**src/rtl/serial_product_collector.sv**
```systemverilog
// serial_product_collector: assembles an LSB-first serial product into a parallel word (optional parity via SPC_PARITY_EN)
module serial_product_collector #(
  parameter int WIDTH = 8,
  parameter int SKIP  = 1
) (
  input  logic               clk,
  input  logic               rst,
  input  logic               start,
  input  logic               s_in,
  input  logic               ready,
  output logic [2*WIDTH-1:0] product,
  output logic               valid,
  output logic               busy
`ifdef SPC_PARITY_EN
  ,
  output logic               parity
`endif
);
  localparam int PW = 2 * WIDTH;
  localparam int BW = $clog2(PW) + 1;
  typedef enum logic [1:0] {IDLE, ALIGN, SHIFT, HOLD} state_t;
  localparam state_t FIRST = (SKIP == 0) ? SHIFT : ALIGN;
  localparam logic [3:0] ALIGN_INIT = 4'(SKIP == 0 ? 0 : SKIP - 1);
  localparam logic [BW-1:0] LAST = BW'(PW - 1);
  state_t state;
  logic [3:0] align_cnt;
  logic [BW-1:0] bit_cnt;
  logic accept;
  assign accept = start && (state == IDLE || (state == HOLD && ready));
  assign busy = state != IDLE;
  // Capture sequencer: align past upstream latency, shift in 2*WIDTH bits, hold until handshake
  always_ff @(posedge clk or posedge rst) begin
    if (rst) begin
      state     <= IDLE;
      product   <= '0;
      valid     <= 1'b0;
      align_cnt <= '0;
      bit_cnt   <= '0;
    end else if (accept) begin
      state     <= FIRST;
      valid     <= 1'b0;
      align_cnt <= ALIGN_INIT;
      bit_cnt   <= '0;
    end else begin
      case (state)
        ALIGN: begin
          if (align_cnt == 0) begin
            state   <= SHIFT;
            bit_cnt <= '0;
          end else align_cnt <= align_cnt - 1'b1;
        end
        SHIFT: begin
          product <= {s_in, product[PW-1:1]};
          bit_cnt <= bit_cnt + 1'b1;
          if (bit_cnt == LAST) begin
            state <= HOLD;
            valid <= 1'b1;
          end
        end
        HOLD: begin
          if (ready) begin
            state <= IDLE;
            valid <= 1'b0;
          end
        end
        default: state <= IDLE;
      endcase
    end
  end
`ifdef SPC_PARITY_EN
  // Running XOR of every shifted bit, restarted with each accepted capture
  always_ff @(posedge clk or posedge rst) begin
    if (rst) parity <= 1'b0;
    else if (accept) parity <= 1'b0;
    else if (state == SHIFT) parity <= parity ^ s_in;
  end
`endif
endmodule

```
**config.mk**
```make
export PLATFORM = ihp-sg13g2
export DESIGN_NAME = serial_product_collector
export DESIGN_NICKNAME = d
export VERILOG_FILES = /design/src/rtl/serial_product_collector.sv
export SDC_FILE = /design/constraint.sdc
export NUM_CORES = 1
export LEC_CHECK = 0
export ABC_AREA = 1
export BUFFER_PORTS_ARGS = -buffer_cell sg13g2_buf_2
export CAP_MARGIN = 20
export CORE_AREA = 35 35 99 102
export CTS_CLUSTER_DIAMETER = 150
export DETAILED_ROUTE_END_ITERATION = 8
export DIE_AREA = 0 0 134 137
export GPL_ROUTABILITY_DRIVEN = 0
export PLACE_DENSITY = 0.81
export SYNTH_ARGS = -nofsm -noshare
export SYNTH_HDL_FRONTEND = slang
export SYNTH_SLANG_ARGS = --single-unit
```
**constraint.sdc**
```tcl
create_clock -name clk -period 2.15 [get_ports clk]
set_clock_uncertainty 0.15 [all_clocks]
set_input_delay 0.215 -clock clk [delete_from_list [all_inputs] [get_ports clk]]
set_output_delay 0.215 -clock clk [all_outputs]
set_load 0.01 [all_outputs]
```
==> impl_metrics.tcl, run 1 <==
set metrics [dict create \
    dieHeight_um 137 \
    cts_tree "done" \
    slew_violations 0 \
    die_area_um2 18400 \
    fp.coreArea_um2 3860 \
    setup_tns_ns 0 \
    synth_area_leaders "dfrbpq_1, mux2_1, nand2_1" \
    mappedNetlistArea_um2 2240 \
    endpoint "state[0]" \
    syn-num-nets 122 \
    n_antenna_cell 0 \
    maxCapViolCount 0 \
    row_count 16 \
    p_leak_nw 97.6 \
    worstReg2RegStart "state[0]" \
    r2r_cells 8 \
    pin_count 23 \
    cp.required_ns 2.08 \
    rsz0062_at_grt "no" \
    hpwl_mm 3.12 \
    area_delta_synth_final_pct 12.1 \
    clockRootBuffer "buf_2" \
    avgSynthCellArea_um2 19.1 \
    via_per_inst 5.70 \
    vdd_drop_max_v 0.00361 \
    drt-wirelength-per-cell_um 25.6 \
    rr_endpoint "state[0]" \
    crit_type "reg2reg" \
    status "completed" \
    synth_cells 117 \
    ys_seq_area_share_pct 61.3 \
    grt_first_pass_wirelength_mm 5.76 \
    synth_top_area_share_pct 61.3 \
    cp-startpoint "state[0]" \
    start_util_pct 57.9 \
    clk_latency_ns 0.20 \
    r2r_setup_slack_ns 0.85 \
    io_buffers 22 \
    nFillCells 193 \
    postCtsSetupBuffers 0 \
    drt_iter0_markers 45 \
    drv_fanout 0 \
    clkTransAtPathRegs_ns 0.07 \
    nets 155 \
    hold_violations 0 \
    dr.pass1.iters 4 \
    vias 843 \
    hold_class "in2reg" \
    crit_fanout 8 \
    gr-total-overflow 0 \
    drive_gt1_share_pct 22.3 \
    synth_cell_types 17 \
    crit_path_start_kind "flip-flop" \
    yosys_warnings 1 \
    grt_max_degree 9 \
    antenna_found_initial 0 \
    grt_pass1_vias 862 \
    fmax_mhz 769 \
    worst_pin_slew_ns 0.226 \
    cts_resized 0 \
    cts_hold_buf 0 \
    cp.arrival_ns 1.23 \
    total_power_w 0.00186 \
    worstSetupEndpointType "flip-flop" \
    postRouteAntennaNets 0 \
    grt_use_total_pct 2.81 \
    post-route-min-period_ns 1.30 \
    clk_path_buf_depth 2 \
    finalCritPeriodShare_pct 60.5 \
    die_x_um 134 \
    drc 0 \
    synth-seq-cells 28 \
    finalSetupViolCount 0 \
    tap_cells 0 \
    power.density_nw_per_um2 744 \
    drt_wl_total_mm 3.79 \
    htreeDepth 2 \
    clock_sinks 28 \
    yosysTopAreaCell "dfrbpq_1" \
    cts_buffers 5 \
    slew_headroom_pct 91.0 \
]
-- synthesized netlist by cell type --
| library cell | n |
|---|---|
| o21ai_1 | 5 |
| nor2_1 | 8 |
| nand4_1 | 1 |
| xnor2_1 | 2 |
| inv_2 | 1 |
| a21oi_2 | 2 |
| nand2_1 | 18 |
| a21oi_1 | 8 |
| dfrbpq_1 | 28 |
| nand2_2 | 3 |
| or2_1 | 1 |
| a221oi_1 | 1 |
| buf_2 | 2 |
| nand3_1 | 6 |
| inv_1 | 15 |
| nor2b_1 | 2 |
| mux2_1 | 14 |
-- layout by cell type, fill, tap and decap left out --
| cell type | Yosys | layout |
|---|---|---|
| buf_1 | 0 | 6 |
| or2_1 | 1 | 1 |
| mux2_1 | 14 | 14 |
| inv_2 | 1 | 1 |
| nand2_1 | 18 | 18 |
| dfrbpq_1 | 28 | 28 |
| a21oi_2 | 2 | 2 |
| nand4_1 | 1 | 1 |
| a221oi_1 | 1 | 1 |
| nand2_2 | 3 | 3 |
| inv_1 | 15 | 15 |
| buf_2 | 2 | 27 |
| nor2_1 | 8 | 8 |
| xnor2_1 | 2 | 2 |
| nand3_1 | 6 | 6 |
| o21ai_1 | 5 | 5 |
| a21oi_1 | 8 | 8 |
| nor2b_1 | 2 | 2 |
-- layer usage --
layer	wire, um	vias to the layer above	share of wire [%]	GRT usage [%]
Metal2	2100	364	56	6.87
Metal5	0	-	0	0
Metal3	1620	10	43	4.56
Metal4	60	0	1.6	0
Metal1	-	469	-	-
-- registers in the layout, indices dropped and copies added, names as in the netlist --
signal / cells
align_cnt: 4
valid: 1
state: 2
product: 16
bit_cnt: 5
-- kinds of logic after synthesis --
kind of cell / share of synthesized area [%]
and+or+nand+nor: 14.0
buffers and inverters: 4.79
muxes: 11.4
AOI/OAI and AO/OA: 7.22
DFF: 61.3
xor gates and xnor gates: 1.30
-- metrics by stage --
stage	util, %	cell area, um^2	setup slack [ns]	hold slack (ns)	std cells
3_5_place_dp	63.8	2460	0.873	0.132	143
5_1_grt	64.9	2510	0.760	0.0394	148
4_1_cts	64.9	2510	0.850	0.0493	148
3_3_place_gp	63.8	2460	0.959	0.124	143
6_report	64.9	2510	0.850	0.0578	148
2_1_floorplan	-	2240	1.09	0.109	117
-- worst max-delay path: stages, from the launching register on --
cell	delay (ns)
dfrbpq_1	0.28
inv_1	0.07
nand2_1	0.06
buf_1	0.20
inv_1	0.12
nand2_1	0.09
nand3_1	0.10
nand2_1	0.05
nand2_1	0.06
-- worst min path at each step --
stage / to / depth (start not counted) / slack [ns] / start
finish: product[15] / 2 / 0.06 / s_in
global placement: align_cnt[3] / 2 / 0.12 / align_cnt[3]
floorplan: align_cnt[3] / 2 / 0.11 / align_cnt[3]
CTS: product[15] / 2 / 0.05 / s_in
global route: product[15] / 2 / 0.04 / s_in
detailed placement: valid / 2 / 0.13 / valid
-- cell type report --
cell class / count / area (um^2) / share of cell area, %
inverter: 16 / 88.9 / 3.55
multi-input combinational: 71 / 758 / 30.2
sequential: 28 / 1370 / 54.7
timing repair buffer: 28 / 243 / 9.70
clock buffer: 5 / 45.4 / 1.81
-- power breakdown --
| group | internal (W) | switching, W |
|---|---|---|
| combinational | 0.000312 | 0.000309 |
| clock | 0.0000470 | 0.0000965 |
| sequential | 0.00100 | 0.0000995 |
Note: power is estimated with default switching activity, not from simulation.
==> run 2, diff against run 1 <==
Settings changed: CORE_AREA 35 35 99 102 to 35 35 104 107, DIE_AREA 0 0 134 137 to 0 0 139 142, PLACE_DENSITY 0.81 to 0.73.
Clock period 2.15 ns to 1.1 ns, I/O delays scaled along.
==> impl_metrics.tcl, run 2 (synthesis gave the netlist of run 1 again) <==
set metrics [dict create \
    worstSetupEndpointType "flip-flop" \
    cts_tree "done" \
    pwr-share-comb_pct 36.8 \
    p_int_w 0.00284 \
    gr-total-overflow 0 \
    reg_top3 "product (16), bit_cnt (5), align_cnt (4)" \
    row_count 18 \
    hold_violations 0 \
    fmax_mhz 952 \
    start_util_pct 47.9 \
    vias 918 \
    grt_use_total_pct 2.75 \
    nFillCells 248 \
    top_register "product" \
    metal4_usage_pct 0 \
    crit_path_start_kind "flip-flop" \
    fp.coreArea_um2 4670 \
    largest_reg_flops 16 \
    rsz0062_at_grt "yes" \
    p_sw_w 0.00103 \
    cpMostUsedCell "nor2_1" \
    drt-wirelength-per-cell_um 24.5 \
    slew_headroom_pct 91.6 \
    maxCapViolCount 0 \
    antenna_found_initial 0 \
    clkTransAtPathRegs_ns 0.08 \
    max_stage_delay_ns 0.23 \
    cp_cell_sequence "inv_2 > nand2_1 > a21oi_2 > nand2_2 > or2_1 > nor2_1 > nor2_1" \
    pin_count 23 \
    seq_power_share_pct 55.8 \
    io_buffers 22 \
    hpwl_mm 3.11 \
    setup_tns_ns 0 \
    slew_violations 0 \
    seq_area_um2 1380 \
    cts_buffers 5 \
    fin_util_pct 58.0 \
    multiInputGateArea_um2 769 \
    finalCritPeriodShare_pct 95.5 \
    layout_common_cells "buf_2, dfrbpq_1, nand2_1, inv_1, mux2_1" \
    drv_fanout 0 \
    crit_fanout 6 \
    cp.arrival_ns 1.01 \
    clk_latency_ns 0.21 \
    drt_wl_total_mm 3.95 \
    cp.required_ns 1.06 \
    top_usage_layer "Metal2" \
    p_clk_share_pct 7.5 \
    finalSetupViolCount 0 \
    power.density_nw_per_um2 1430 \
    grt_pass1_vias 923 \
    status "completed" \
    crit_type "reg2reg" \
    worst_pin_slew_ns 0.210 \
    dr.pass1.iters 4 \
    clock_sinks 28 \
    p_leak_nw 138 \
    clockRootBuffer "buf_2" \
    post-route-min-period_ns 1.05 \
    n_antenna_cell 0 \
    nets 168 \
    tap_cells 0 \
    die_x_um 139 \
    switching_share_pct 26.7 \
    htreeDepth 2 \
    drive_gt1_share_pct 28.6 \
    cp-startpoint "state[1]" \
    via_per_inst 5.70 \
    worstReg2RegStart "state[1]" \
    vdd_drop_max_v 0.0141 \
    drt_iter0_markers 46 \
    cp_slowest_cell "dfrbpq_2" \
    postRouteAntennaNets 0 \
    grt_first_pass_wirelength_mm 5.90 \
    clk_path_buf_depth 2 \
    grt_max_degree 9 \
    final_common_cell "buf_2" \
    drc 0 \
    hold_class "in2async" \
    area_delta_synth_final_pct 21.0 \
    die_area_um2 19700 \
    grtUsagemetal3_pct 4.78 \
    gr-usage-metal2_pct 6.41 \
    dieHeight_um 142 \
]
==> run 2: area by class of cell <==
class / instances / share of cell area [%]
Sequential cell: 28 / 50.8
Clock buffer: 5 / 1.68
Timing Repair Buffer: 41 / 15.8
Inverter: 16 / 3.35
Multi-Input combinational cell: 71 / 28.4
==> run 2: repair_timing <==
action,4_1_cts,5_1_grt
hold buffers,2,0
endpoints found under the hold margin,2,0
endpoints found under the setup margin,1,9
setup buffers,0,8
pin swaps,1,4
resized for setup,1,5
==> run 2: worst paths after layout <==
kind	slack [ns]	cells after the start	endpoint
worst max-delay path	0.05	7	align_cnt[3]
worst min-delay path	0.11	2	bit_cnt[0]
worst max register to register	0.05	7	align_cnt[3]
worst min register to register	0.15	2	align_cnt[3]
max in group asynchronous	0.41	3	product[13]
min in group clk	0.11	6	bit_cnt[1]
==> run 2: per-layer routing <==
metal   up-vias  wire (um)  share of wire [%]
Metal3       11       1830                 46
Metal4        0         45                1.1
Metal5        -          0                  0
Metal2      416       2070                 52
Metal1      491          -                  -
==> run 2: power by group through the flow <==
stage	Clock [W]	Sequential, W	Combinational [W]
floorplan	0	0.00219	0.000765
global placement	0	0.00217	0.00136
detailed placement	0	0.00219	0.00139
CTS	0.000300	0.00216	0.00140
global route	0.000328	0.00220	0.00156
finish	0.000290	0.00216	0.00142
==> run 2: critical path, delay by kind of cell (launching register included) <==
kind / cells / cell delay (ns)
compound gates: 1 / 0.15
flops: 1 / 0.23
buf+inv: 1 / 0.05
simple gates: 5 / 0.38
==> run 2: metrics by stage <==
stage	cell area (um^2)	instances	hold slack, ns	total power (W)	setup WS, ns
final	2710	161	0.107	0.00387	0.0494
after global routing	2710	161	0.111	0.00409	0.00000133
after CTS	2640	154	0.0741	0.00386	0.0209
after detailed placement	2560	147	0.131	0.00357	0.0266
after global placement	2560	147	0.125	0.00352	0.0785
after floorplan	2240	117	0.0913	0.00296	0.115
==> run 3, diff against run 2 <==
Clock period 1.1 ns to 0.9 ns, I/O delays scaled along.
==> impl_metrics.tcl, run 3 (synthesis gave the netlist of run 1 again) <==
set metrics [dict create \
    htreeDepth 2 \
    fin_cells 179 \
    r2r_setup_slack_ns -0.12 \
    slew_headroom_pct 93.0 \
    r2r_cells 7 \
    nets 183 \
    fp.coreArea_um2 4670 \
    status "complete, but fails checks" \
    final_common_cell "buf_2" \
    cp_num_buf_inv 3 \
    row_count 18 \
    largest_reg_flops 16 \
    hold_depth 5 \
    seq_area_um2 1380 \
    postRouteAntennaNets 0 \
    fmax_mhz 976 \
    setup_slack_ns -0.124 \
    cpMostUsedCell "a21oi_2" \
    violations "negative setup slack" \
    die_x_um 139 \
    nFillCells 246 \
    drt_iter0_markers 35 \
    io_buffers 22 \
    hp-start "ready" \
    layout_common_cells "buf_2, dfrbpq_1, buf_1, nand2_1, mux2_1" \
    gr-total-overflow 0 \
    tap_cells 0 \
    wl_metal2_mm 2.22 \
    cp_cell_sequence "buf_1 > a21oi_2 > inv_2 > a21oi_2 > buf_1 > a21oi_2 > nor2_1" \
    drive_gt1_share_pct 35.8 \
    dr.pass1.iters 4 \
    grt_max_degree 9 \
    slew_violations 0 \
    setup_tns_ns -2.13 \
    crit_fanout 4 \
    dieHeight_um 142 \
    clkTransAtPathRegs_ns 0.08 \
    drc 0 \
    reg_top3 "product (16), bit_cnt (5), align_cnt (4)" \
    area_delta_synth_final_pct 29.9 \
    finalInstanceArea_um2 2910 \
    clockRootBuffer "buf_2" \
    finalSetupViolCount 28 \
    top_register "product" \
    grt_use_total_pct 3.01 \
    dr_wl_metal3_mm 1.90 \
    grt_first_pass_wirelength_mm 6.60 \
    hold_class "in2reg" \
    n_antenna_cell 0 \
    rsz0062_at_grt "yes" \
    metal4RoutedLength_um 165 \
    crit_type "reg2reg" \
    crit_family "buffers and inverters" \
    post-route-min-period_ns 1.02 \
    via_per_inst 5.47 \
    cp.required_ns 0.84 \
    worstSetupEndpointType "flip-flop" \
    worstReg2RegStart "state[0]" \
    hold_violations 0 \
    clk_path_buf_depth 2 \
    die_area_um2 19700 \
    p_leak_nw 129 \
    worst_pin_slew_ns 0.176 \
    clk_latency_ns 0.21 \
    rr_endpoint "bit_cnt[1]" \
    multiInputGateArea_um2 806 \
    drt-wirelength-per-cell_um 23.9 \
    vias 980 \
    worstHoldEndpoint "state[1]" \
    drt_wl_total_mm 4.28 \
    cp_slowest_cell "dfrbpq_2" \
    clock_sinks 28 \
    antenna_found_initial 0 \
    vdd_drop_max_v 0.00530 \
    cts_tree "done" \
    max_stage_delay_ns 0.22 \
    drv_fanout 0 \
    hpwl_mm 3.40 \
    crit_path_start_kind "flip-flop" \
    placed_area_um2 2720 \
    power.density_nw_per_um2 1720 \
    dp_cells 166 \
    grt_pass1_vias 1020 \
    finalCritPeriodShare_pct 114 \
    pin_count 23 \
    start_util_pct 47.9 \
    maxCapViolCount 0 \
    cts_buffers 5 \
    cp.arrival_ns 0.96 \
]
==> run 3: power breakdown <==
part           switching, W  internal (W)  total [W]
Combinational      0.000876       0.00107    0.00194
Sequential         0.000241       0.00241    0.00265
Clock              0.000247      0.000149   0.000396
Total               0.00136       0.00362    0.00499
==> run 3: routing by layer <==
layer	vias to the layer above	global-route usage [%]	part of all wire, %
Metal4	0	0	3.9
Metal2	429	7.41	52
Metal3	26	4.92	44
Metal1	525	-	-
Metal5	-	0	0
==> run 3: worst max path at each step <==
stage               cells past startpoint         end  slack [ns]  startpoint
floorplan                               6       valid       -0.03    state[0]
global placement                        5  product[9]       -0.06    state[0]
detailed placement                      6    state[0]       -0.12  bit_cnt[1]
CTS                                     4  bit_cnt[2]       -0.10    state[0]
global route                            6    state[0]       -0.19    state[0]
finish                                  7  bit_cnt[1]       -0.12    state[0]
==> run 3: timing repair <==
action | 4_1_cts | 5_1_grt
setup buffers | 0 | 3
pin swaps | 5 | 7
gates resized for setup | 7 | 12
setup endpoints to repair | 28 | 29
hold endpoints to repair | 1 | 5
hold buffers | 1 | 1
==> run 3: cell type report <==
| type | count | share of cell area [%] |
|---|---|---|
| clock buffer | 8 | 2.31 |
| sequential | 28 | 47.5 |
| timing repair buffer | 56 | 19.1 |
| multi-input combinational | 71 | 27.7 |
| inverter | 16 | 3.37 |
==> run 3: worst min-delay path: stages <==
cell	delay (ns)
buf_2	0.05
inv_1	0.04
buf_1	0.08
nand2_1	0.05
a21oi_2	0.05
==> run 3: per-stage QoR <==
| stage | hold slack, ns | total power, W | setup WS (ns) | utilization [%] |
|---|---|---|---|---|
| after floorplan | 0.0713 | 0.00364 | -0.0308 | - |
| final | 0.0245 | 0.00499 | -0.124 | 62.2 |
| after detailed placement | 0.138 | 0.00450 | -0.121 | 58.2 |
| after CTS | 0.00752 | 0.00493 | -0.101 | 60.5 |
| after global routing | 0.00558 | 0.00528 | -0.189 | 62.2 |
| after global placement | 0.134 | 0.00442 | -0.0602 | 58.2 |
